### config.mk
export PLATFORM = ihp-sg13g2
export DESIGN_NAME = uart_receiver
export DESIGN_NICKNAME = d
export VERILOG_FILES = /design/src/rtl/uart_receiver.sv
export SDC_FILE = /design/constraint.sdc
export NUM_CORES = 1
export LEC_CHECK = 0
export CELL_PAD_IN_SITES_DETAIL_PLACEMENT = 1
export CELL_PAD_IN_SITES_GLOBAL_PLACEMENT = 1
export CORE_MARGIN = 30
export CORE_UTILIZATION = 45
export DETAILED_ROUTE_END_ITERATION = 10
export DONT_BUFFER_PORTS = 1
export PLACE_DENSITY = 0.75
export SLEW_MARGIN = 40
export SYNTH_ARGS = -nofsm -noshare
export SYNTH_HDL_FRONTEND = slang
export SYNTH_SLANG_ARGS = --single-unit
### constraint.sdc
create_clock -name clk -period 1.25 [get_ports clk]
set_clock_uncertainty 0.2 [all_clocks]
set_input_delay 0.1875 -clock clk [delete_from_list [all_inputs] [get_ports clk]]
set_output_delay 0.1875 -clock clk [all_outputs]
set_load 0.02 [all_outputs]
### src/rtl/uart_receiver.sv
// -----------------------------------------------------------------------------
// uart_receiver
//   Serial-to-parallel UART receiver. Frame format: 1 start bit (low),
//   DATA_WIDTH data bits LSB first, 1 stop bit (high). Bit timing comes from a
//   shared 16x-oversampling baudTick strobe.
//
//   The start bit is confirmed at its centre (8 ticks after the falling edge).
//   From then on every bit is sampled 16 ticks later, which lands on the centre
//   of each following bit.
//
//   Optional feature (macro UART_RX_MAJORITY_EN):
//     defined     - data and stop bits are decided by a 2-of-3 majority of the
//                   synchronised line captured on the baudTicks at tick 13, 14
//                   and 15. The start-bit check is unchanged.
//     not defined - data and stop bits use a single sample at tick 15.
//   The port list is the same in both builds.
//
// Ports
//   clk        in   1           system clock, all logic on posedge
//   rstN       in   1           asynchronous, active-low reset
//   rx         in   1           serial line, idle high, asynchronous to clk
//   baudTick   in   1           1-clk strobe, 16 per bit period
//   dataOut    out  DATA_WIDTH  last correctly framed word, held until the
//                               next good frame
//   rx_done    out  1           1-clk pulse: dataOut updated this cycle
//   frame_err  out  1           1-clk pulse: stop bit sampled low, word dropped
//   rx_busy    out  1           high in any state other than idle
//
// Handshake: rx_done and frame_err are single-cycle strobes with no ready/back
//   pressure; the consumer must capture dataOut in the cycle rx_done is high
//   (dataOut stays valid until the next good frame). The two strobes are never
//   high together.
//
// The FSM state is held in state_q so checkers can bind to it directly.
// -----------------------------------------------------------------------------
module uart_receiver #(
    parameter int DATA_WIDTH = 8
) (
    input  logic                  clk,
    input  logic                  rstN,
    input  logic                  rx,
    input  logic                  baudTick,
    output logic [DATA_WIDTH-1:0] dataOut,
    output logic                  rx_done,
    output logic                  frame_err,
    output logic                  rx_busy
);

    localparam int CW = (DATA_WIDTH > 1) ? $clog2(DATA_WIDTH) : 1;
    localparam logic [CW-1:0] LAST_BIT = CW'(DATA_WIDTH - 1);

    typedef enum logic [1:0] {
        ST_IDLE  = 2'd0,
        ST_START = 2'd1,
        ST_DATA  = 2'd2,
        ST_STOP  = 2'd3
    } state_t;

    state_t                state_q, state_d;
    logic [1:0]            rx_sync_q, rx_sync_d;
    logic [3:0]            tick_q, tick_d;
    logic [CW-1:0]         count_q, count_d;
    logic [DATA_WIDTH-1:0] shreg_q, shreg_d;
    logic [DATA_WIDTH-1:0] data_q, data_d;
    logic                  done_q, done_d;
    logic                  err_q, err_d;

    logic rx_s;        // synchronised serial line
    logic bit_val;     // decided value of the current data/stop bit
    logic centre_tick; // baudTick that lands on a data/stop bit centre
    logic start_tick;  // baudTick that lands on the start bit centre

    // -------------------------------------------------------------------------
    // Two-flop synchroniser; resets to the idle (high) line level so a reset
    // never looks like a start bit.
    // -------------------------------------------------------------------------
    assign rx_sync_d = {rx_sync_q[0], rx};
    assign rx_s      = rx_sync_q[1];

    assign centre_tick = baudTick && (tick_q == 4'd15);
    assign start_tick  = baudTick && (tick_q == 4'd7);

`ifdef UART_RX_MAJORITY_EN
    // Samples taken at tick 13 and 14; tick 15 uses the live rx_s.
    logic samp13_q, samp13_d;
    logic samp14_q, samp14_d;

    always_comb begin
        samp13_d = samp13_q;
        samp14_d = samp14_q;
        if (baudTick && (state_q == ST_DATA || state_q == ST_STOP)) begin
            if (tick_q == 4'd13) begin
                samp13_d = rx_s;
            end
            if (tick_q == 4'd14) begin
                samp14_d = rx_s;
            end
        end
    end

    always_ff @(posedge clk or negedge rstN) begin
        if (!rstN) begin
            samp13_q <= 1'b1;
            samp14_q <= 1'b1;
        end else begin
            samp13_q <= samp13_d;
            samp14_q <= samp14_d;
        end
    end

    assign bit_val = (samp13_q & samp14_q) | (samp13_q & rx_s) | (samp14_q & rx_s);
`else
    assign bit_val = rx_s;
`endif

    // -------------------------------------------------------------------------
    // FSM process 1: state register
    // -------------------------------------------------------------------------
    always_ff @(posedge clk or negedge rstN) begin
        if (!rstN) begin
            state_q <= ST_IDLE;
        end else begin
            state_q <= state_d;
        end
    end

    // -------------------------------------------------------------------------
    // FSM process 2: next-state logic
    // -------------------------------------------------------------------------
    always_comb begin
        state_d = state_q;
        case (state_q)
            ST_IDLE: begin
                if (!rx_s) begin
                    state_d = ST_START;
                end
            end
            ST_START: begin
                // A line that is high again at the start-bit centre was noise.
                if (start_tick) begin
                    state_d = rx_s ? ST_IDLE : ST_DATA;
                end
            end
            ST_DATA: begin
                if (centre_tick && (count_q == LAST_BIT)) begin
                    state_d = ST_STOP;
                end
            end
            ST_STOP: begin
                if (centre_tick) begin
                    state_d = ST_IDLE;
                end
            end
            default: state_d = ST_IDLE;
        endcase
    end

    // -------------------------------------------------------------------------
    // FSM process 3: outputs and datapath next values
    // -------------------------------------------------------------------------
    always_comb begin
        tick_d  = tick_q;
        count_d = count_q;
        shreg_d = shreg_q;
        data_d  = data_q;
        done_d  = 1'b0;
        err_d   = 1'b0;
        case (state_q)
            ST_IDLE: begin
                if (!rx_s) begin
                    tick_d = 4'd0;
                end
            end
            ST_START: begin
                if (baudTick) begin
                    if (tick_q == 4'd7) begin
                        tick_d  = 4'd0;
                        count_d = '0;
                    end else begin
                        tick_d = tick_q + 4'd1;
                    end
                end
            end
            ST_DATA: begin
                if (baudTick) begin
                    // 15 -> 0 wrap lines the counter up for the next bit centre.
                    tick_d = tick_q + 4'd1;
                end
                if (centre_tick) begin
                    // LSB arrives first, so shifting in from the top leaves it
                    // in bit 0 once the whole word has been received.
                    shreg_d = {bit_val, shreg_q[DATA_WIDTH-1:1]};
                    count_d = count_q + 1'b1;
                end
            end
            ST_STOP: begin
                if (baudTick) begin
                    tick_d = tick_q + 4'd1;
                end
                if (centre_tick) begin
                    if (bit_val) begin
                        data_d = shreg_q;
                        done_d = 1'b1;
                    end else begin
                        err_d = 1'b1;
                    end
                end
            end
            default: begin
                tick_d = 4'd0;
            end
        endcase
    end

    always_ff @(posedge clk or negedge rstN) begin
        if (!rstN) begin
            rx_sync_q <= 2'b11;
            tick_q    <= 4'd0;
            count_q   <= '0;
            shreg_q   <= '0;
            data_q    <= '0;
            done_q    <= 1'b0;
            err_q     <= 1'b0;
        end else begin
            rx_sync_q <= rx_sync_d;
            tick_q    <= tick_d;
            count_q   <= count_d;
            shreg_q   <= shreg_d;
            data_q    <= data_d;
            done_q    <= done_d;
            err_q     <= err_d;
        end
    end

    assign dataOut   = data_q;
    assign rx_done   = done_q;
    assign frame_err = err_q;
    assign rx_busy   = (state_q != ST_IDLE);

endmodule
======== After elaboration in Yosys (flattened, before gate mapping) ========
Cells that the tools add are included.
storage, ports and cells
  input bits .............................. 4
  register bits ........................... 29
  word-level logic and storage cells ...... 57
  output and inout bits ................... 11
operators by class
  reductions and logical operators ........ 12
  multiplexer cells ....................... 21
  equal/unequal tests ..................... 14
  add/sub/neg operators ................... 2
operators with widths
  cell                   number
  $mux W4                4
  $ne A2 B2 Y1 const B   7
  $pmux W4 S3            1
  $mux W2                5
  $mux W3                3
  $pmux W2 S4            1
  $reduce_and A4 Y1      2
  $mux W1                6
  $pmux W3 S2            1
  $reduce_and A3 Y1      2
  $add A4 B1 Y4 const B  1
  $eq A2 B2 Y1 const B   2
  $eq A4 B3 Y1 const B   1
  $eq A4 B4 Y1 const B   1
  $reduce_bool A2 Y1     2
  $add A3 B1 Y3 const B  1
  $eq A3 B3 Y1 const B   1
  $logic_and A1 B1 Y1    3
  $eq A2 B1 Y1 const B   1
  $logic_not A2 Y1       1
  $ne A2 B1 Y1 const B   1
  $reduce_and A2 Y1      1
  $reduce_or A2 Y1       1

======== Depth between registers and ports, before layout ========
Gate-level depths: netlist of run 1.
  word-level depth ........................ 5
  mapped depth ............................ 5
  gate-level depth less buffers ........... 5

======== Worst setup path after synthesis of run 1 ========
OpenSTA, ideal clock, no wires.
  path type ............................... register to register
  start ................................... register tick_q[3]
  end ..................................... register data_q[0], in the netlist dataOut[0]
  data arrival time ....................... 0.921 ns
  required time ........................... 0.928 ns
  setup slack ............................. 0.007 ns
  buffers on the path ..................... 1
  setup time .............................. 0.122 ns
  clock period less this slack ............ 1.243 ns
  stages on the path, launching flop included .. 6
  cell sequence ........................... dfrbpq_1 > and4_2 > nand3_1 > nor3_2 > buf_8 > mux2_1
between the ends
  cells in the longest elaborated chain, start to end .. 3
RTL lines
  what                         RTL line  source
  start, declared              61        logic [3:0] tick_q, tick_d;
  start signal, assigned       226       tick_q <= tick_d;
  $eq A4 B4 Y1                 80        assign centre_tick = baudTick && (tick_q == 4'd15);
  $logic_and A1 B1 Y1          80
  $reduce_and A3 Y1 (no line)  -
  end signal, assigned         229       data_q <= data_d;
  end, declared                64        logic [DATA_WIDTH-1:0] data_q, data_d;
Every way passes these cells.
A chain may end at the register's enable or synchronous reset.

======== Worst setup path in the final report of run 1 ========
Same ends and word-level chain as after synthesis.

==> flow_summary_export.csv, run 1 <==
group,metric,value,unit
synthesis,syn_avg_cell_area,22.1,sq um
drt,wl_metal2,1840,um
timing,post-route-period-util,98.7,%
timing,relSlewSlack,92.1,%
timing,slew_violations,0,
grt,grt_first_pass_wirelength,5760,um
synthesis,synth_fp_nets,106,
synthesis,synth.ff_latch_count,29,
clock_network,cts_tree,"done",
place,placed_cell_area,0.00232,sq mm
synthesis,netlist_top_cells_count,"dfrbpq_1 (29), mux2_1 (15), o21ai_1 (14), nand3_1 (7), nor2_1 (6)",
die,std_cell_rows,18,
critical_path,end_kind,"register",
run_status,status,"finished, violations left",
timing,drv_fanout,0,
clock_network,hold_buffers,3,
worst_hold_path,hp-class,"in -> async",
critical_path,crit_family,"simple AND/OR/NAND/NOR gates",
clock_network,clk_latency,0.22,ns
power_and_ir_drop,p_per_area,825,mW/mm^2
grt,antenna_found_initial,0,
power_and_ir_drop,clock_power_share,23.0,%
cells_and_area,stdcell_area,0.00255,sq mm
drt,via_per_inst,6.28,
critical_path,crit_chain,"and4_2 > nand3_1 > nor3_2 > buf_2 > mux2_1",
die,pin_count,15,
critical_path,crit_path_start_kind,"register",
critical_path,arrival,1.13,ns
power_and_ir_drop,p_leak,142,nW
synthesis,yosysWarnings,1,
place,dpl_worst_slack,-0.0141,ns
die,start_util,47.2,%
clock_network,clk_pin_slew,0.04,ns
synthesis,yosysSeqAreaShare,63.1,%
critical_path,path_max_fanout,3,
power_and_ir_drop,p_sw_share,16.5,%
synthesis,synth_area_leaders,"dfrbpq_1 (63%), mux2_1 (12%), o21ai_1 (5.6%)",
clock_network,cts_made_buffers,9,
synthesis,synth_cell_types,22,
die,chipHeight,131,um
critical_path,crit_required,1.15,ns
critical_path,crit_type,"reg -> reg",
timing,setup_ws,0.0167,ns
timing,whs,-0.130,ns
drt,routed_wl,3490,um
cells_and_area,multi_input_area,775,sq um
timing,setup_viol_count_final,0,
drt,wire_per_inst,27.1,um
place,portBuffers,0,
die,dieWidth,131,um
cells_and_area,antenna_cells,0,
synthesis,netlist_instances,102,
timing,fin_crit,1.23,ns
drt,ant_nets,0,
drt,first_iter_violations,38,
place,dp.cells,110,
critical_path,critPathBufInv,1,
synthesis,synth_top_cell_area_share,63.1,%
place,routabilityCongestion,0.491,
synthesis,syn_area,0.00225,sq mm
drt,first_pass_iters,3,
cells_and_area,seq_area,0.00142,sq mm
synthesis,yosys.cell_count.top_type,"dfrbpq_1",
grt,grt_pass1_vias,928,
run,cap_violations,0,
die,tap_cells,0,
cells_and_area,layout.nets,132,
run_status,violations,"hold timing",
grt,grt_max_degree,30,
drt,drcViolationCount,0,
timing,setup_tns,0,ns
cells_and_area,final.fill_count,296,
timing,worstMarginPinSlew,0.198,ns
power_and_ir_drop,intPower,0.00176,W
power_and_ir_drop,ir_drop,0.00297,V
power_and_ir_drop,pwr-share-seq,68.6,%
cells_and_area,post-route-util,53.5,%
clock_network,cts.sinks,29,
cells_and_area,area_growth,13.4,%
die,coreArea,0.00477,sq mm
die,die_area,0.0171,sq mm
clock_network,clockBufferDepth,2,
synthesis,synthFlopType,"dfrbpq_1",
synthesis,yosys.area.top_type,"dfrbpq_1",
timing,rsz0062_at_grt,"true",
timing,max_freq,0.811,GHz
clock_network,clock-root-buffer,"buf_4",
timing,hold_viol_final,29,
critical_path,critPathSlowestCell,"dfrbpq_2",
drt,metal3WireLength,1650,um
clock_network,htreeDepth,3,
cells_and_area,drive_gt1_share,14.0,%
power_and_ir_drop,p_sw,0.000347,W
place,hpwl,2470,um
grt,grtUsageTotal,3.08,%
critical_path,slowest_delay,0.19,ns
grt,grt_overflow_total,0,
power_and_ir_drop,pwr-share-comb,8.5,%
drt,wl_metal4,2,um
drt,dr_total_vias,810,
cells_and_area,final-instance-count-excl-fill,129,
-- power by group through the flow --
stage	clock network, W	logic, W	registers, W
3_3_place_gp	0	0.000144	0.00145
3_5_place_dp	0	0.000155	0.00145
5_1_grt	0.000541	0.000195	0.00145
6_report	0.000483	0.000178	0.00144
4_1_cts	0.000501	0.000171	0.00144
2_1_floorplan	0	0.0000929	0.00146
-- path summary, 6_finish.rpt --
| kind | slack [ns] | to | start | cells past startpoint |
|---|---|---|---|---|
| max | 0.02 | dataOut[0] | tick_q[3] | 5 |
| max in group asynchronous | 0.95 | frame_err | rstN | 0 |
| min in group clk | 0.01 | tick_q[2] | baudTick | 3 |
| min | -0.13 | tick_q[1] | rstN | 0 |
| max reg2reg | 0.02 | dataOut[0] | tick_q[3] | 5 |
| min reg2reg | 0.11 | shreg_q[7] | shreg_q[7] | 2 |
-- layout make-up --
| type | instances | area share (%) |
|---|---|---|
| sequential | 29 | 55.7 |
| timing repair buffer | 18 | 7.32 |
| clock buffer | 9 | 5.12 |
| inverter | 4 | 0.853 |
| multi-input combinational | 66 | 30.3 |
| clock inverter | 3 | 0.640 |
-- routing by layer --
metal,track usage [%],vias to the layer above,share of wire [%]
Metal5,0,-,0
Metal1,-,432,-
Metal4,0,0,0.057
Metal3,5.30,2,47
Metal2,7.24,376,53
-- placed cells by master, fill, tap and decap left out, types with 2 or more instances in the layout --
cell and n:
nor2_1 5, and2_1 4, buf_4 10, nand2_1 4, buf_1 10, a22oi_1 2
nor2b_1 2, o21ai_1 14, xnor2_1 3, nand3_1 7, mux2_1 15, inv_1 7
dlygate4sd3_1 3, dfrbpq_1 28, buf_2 3
-- cells by family after synthesis --
family / after synthesis / share of synthesized area (%)
multiplexers: 15 / 12.1
AO/OA/AOI/OAI: 17 / 7.01
flip-flops: 29 / 63.1
AND/OR/NAND/NOR: 30 / 12.6
XOR/XNOR: 4 / 2.58
buffers and inverters: 7 / 2.66
-- worst reg2reg max path: stages, from the launching register on --
cell and delay [ns]:
dfrbpq_2 0.19, and4_2 0.18, nand3_1 0.13, nor3_2 0.13
buf_2 0.12, mux2_1 0.15
-- timing repair --
item	4_1_cts	5_1_grt
setup endpoints to repair	3	16
resized for setup	1	4
setup buffers	4	1
pin swaps	1	2
hold endpoints to repair	32	29
-- sequential cells by signal, summed over array words and instances, names as in the netlist --
name       cells
dataOut        8
shreg_q        8
tick_q         4
count_q        3
rx_sync_q      2
state_q        2
frame_err      1
rx_done        1
-- metrics by stage --
stage	hold slack (ns)	power (W)
2_1_floorplan	-0.0164	0.00155
4_1_cts	-0.123	0.00211
3_3_place_gp	-0.0160	0.00160
3_5_place_dp	-0.0137	0.00161
5_1_grt	-0.139	0.00219
6_report	-0.130	0.00211
(Power assumes the default switching activity.)
==> run 2, diff against run 1 <==
Settings changed: ABC_AREA set to 1, CORE_UTILIZATION 45 to 43, GPL_TIMING_DRIVEN set to 0.
==> run 2 against run 1 <==
The flow still finishes with violations (hold timing). Flip-flop and latch count stayed put. First-iteration DRC count shrank 47%. Die area rose by 4.5%. Non-clock buffer count stayed put. Area after synthesis increased by 3.6%. Maximum frequency increased by 4.2%.
==> flow_summary_export.csv, run 2 <==
group,metric,value,unit
run_status,status,"finished, violations left",
run_status,violations,"hold timing",
drt,drcViolationCount,0,
timing,setup_ws,0.0669,ns
synthesis,synth_fp_nets,145,
timing,post-route-period-util,94.6,%
critical_path,r2r_end,"dataOut[0]",
timing,max_freq,0.845,GHz
cells_and_area,layout_common_cells,"nand2_1 (33), dfrbpq_1 (24), inv_1 (23)",
cells_and_area,final.fill_count,355,
die,tap_cells,0,
critical_path,crit_path_start_kind,"register",
clock_network,clock-root-buffer,"buf_4",
grt,grt_use_metal4,0,%
run,cap_violations,0,
die,std_cell_rows,19,
synthesis,synth_top_cell_area_share,60.9,%
drt,wire_per_inst,24.0,um
die,chipHeight,134,um
drt,routed_wl,4060,um
grt,antenna_found_initial,0,
clock_network,clk_pin_slew,0.04,ns
critical_path,r2r-start,"state_q[1]",
cells_and_area,layout.nets,172,
synthesis,syn_area,0.00233,sq mm
synthesis,synth.ff_latch_count,29,
power_and_ir_drop,p_per_area,870,mW/mm^2
timing,hold_viol_final,30,
grt,grt_max_degree,30,
power_and_ir_drop,ir_drop,0.00543,V
die,die_area,0.0179,sq mm
drt,via_per_inst,5.77,
critical_path,path_max_fanout,7,
timing,setup_viol_count_final,0,
power_and_ir_drop,p_leak,155,nW
synthesis,yosysSeqAreaShare,60.9,%
timing,worstMarginPinSlew,0.138,ns
drt,first_pass_iters,4,
place,routabilityCongestion,0.499,
place,dpl_worst_slack,-0.136,ns
synthesis,synth_cell_types,19,
critical_path,critPathSlowestCell,"dfrbpq_2",
grt,grt_pass1_vias,1064,
synthesis,netlist_instances,141,
cells_and_area,final_common_cell,"nand2_1",
cells_and_area,antenna_cells,0,
synthesis,yosys.area.top_type,"dfrbpq_1",
die,dieWidth,134,um
grt,grt_first_pass_wirelength,6490,um
clock_network,cts_made_buffers,9,
critical_path,end_kind,"register",
cells_and_area,area_growth,16.0,%
grt,use_metal3,5.12,%
place,dp.cells,143,
timing,fin_crit,1.18,ns
timing,slew_violations,0,
clock_network,clockBufferDepth,2,
clock_network,clk_latency,0.21,ns
grt,grt_overflow_total,0,
clock_network,cts.sinks,29,
die,pin_count,15,
timing,relSlewSlack,94.5,%
critical_path,reg2reg_slack,0.07,ns
drt,wl_metal2,2360,um
drt,metal3WireLength,1680,um
grt,use_metal2,8.57,%
drt,ant_nets,0,
timing,whs,-0.126,ns
grt,busiest_layer,"Metal2",
cells_and_area,drive_gt1_share,16.6,%
drt,dr_total_vias,975,
drt,first_iter_violations,20,
clock_network,cts_tree,"done",
timing,drv_fanout,0,
power_and_ir_drop,p_total,0.00235,W
cells_and_area,final-instance-count-excl-fill,169,
place,hpwl,2840,um
clock_network,htreeDepth,3,
synthesis,yosysWarnings,1,
die,coreArea,0.00524,sq mm
critical_path,crit_required,1.14,ns
critical_path,ff2ff_path_depth,5,
worst_hold_path,hp-class,"in -> async",
timing,setup_tns,0,ns
synthesis,synth_area_leaders,"dfrbpq_1 (61%), nand2_1 (11%), o21ai_1 (7.4%)",
synthesis,syn_avg_cell_area,16.5,sq um
synthesis,synthFlopType,"dfrbpq_1",
critical_path,crit_chain,"inv_2 > nor3_1 > nand2_2 > buf_1 > mux2_1",
place,portBuffers,0,
synthesis,yosys.cell_count.top_type,"nand2_1",
grt,grtUsageTotal,3.33,%
critical_path,slowest_delay,0.22,ns
critical_path,arrival,1.08,ns
die,start_util,44.5,%
drt,wl_metal4,20,um
synthesis,netlist_top_cells_count,"nand2_1 (34), dfrbpq_1 (29), inv_1 (20), o21ai_1 (19), nor2_1 (9)",
critical_path,crit_type,"reg -> reg",
run 2: changes by cell type after synthesis, sizes merged, moves of 3 or more:
cell / delta
nand2: +33
inv: +17
mux2: -14
a21oi: +6
nor2: +5
o21ai: +5
and2: -4
xnor2: -3
run 2: how the worst max path moves through the flow:
stage               startpoint          to  cells past startpoint
floorplan           state_q[0]   tick_q[3]                      7
global placement    state_q[0]   tick_q[3]                      7
detailed placement   tick_q[1]  shreg_q[6]                      6
CTS                  tick_q[1]  shreg_q[7]                      7
global route        state_q[0]   tick_q[3]                      7
finish              state_q[1]  dataOut[0]                      5
run 2: area by class of cell:
| cell class | count | area (sq um) | area share (%) |
|---|---|---|---|
| timing repair buffer | 16 | 201 | 7.44 |
| sequential | 29 | 1430 | 52.8 |
| buffer | 2 | 47.2 | 1.74 |
| clock buffer | 9 | 131 | 4.83 |
| clock inverter | 3 | 16.3 | 0.603 |
| multi-input combinational | 89 | 766 | 28.3 |
| inverter | 21 | 116 | 4.29 |
run 2: critical path, delay by kind of cell, from the launching register on:
family	cells	cell delay, ns
simple gates	2	0.27
buf+inv	2	0.22
flops	1	0.22
mux	1	0.15
run 2: logic make-up after synthesis:
logic type	share of synthesized area, %
compound gates	10.7
xor+xnor	0.622
buf+inv	6.61
flops	60.9
mux	0.778
simple gates	20.5
run 2: power by group:
part / switching [W] / internal (W) / total (W)
combinational: 0.000225 / 0.000141 / 0.000367
sequential: 0.0000739 / 0.00143 / 0.00151
clock: 0.000211 / 0.000269 / 0.000481
run 2: repair_timing:
item | 4_1_cts | 5_1_grt
setup buffers | 6 | 4
hold endpoints to repair | 34 | 30
hold buffers | 3 | 1
pin swaps | 4 | 5
gates cloned | 0 | 0
setup endpoints to repair | 13 | 18
gates resized for setup | 3 | 13
run 2: per-layer routing:
| layer | up-vias | share of wire [%] |
|---|---|---|
| Metal3 | 6 | 41 |
| Metal1 | 527 | - |
| Metal2 | 442 | 58 |
| Metal5 | - | 0 |
| Metal4 | 0 | 0.49 |
run 2: metrics by stage:
stage,utilization [%],instance area [sq um],hold slack (ns)
6_report,51.7,2710,-0.126
5_1_grt,51.7,2710,-0.136
4_1_cts,49.5,2590,-0.112
3_5_place_dp,44.8,2350,-0.0138
3_3_place_gp,44.5,2330,-0.0154
2_1_floorplan,-,2330,-0.0164
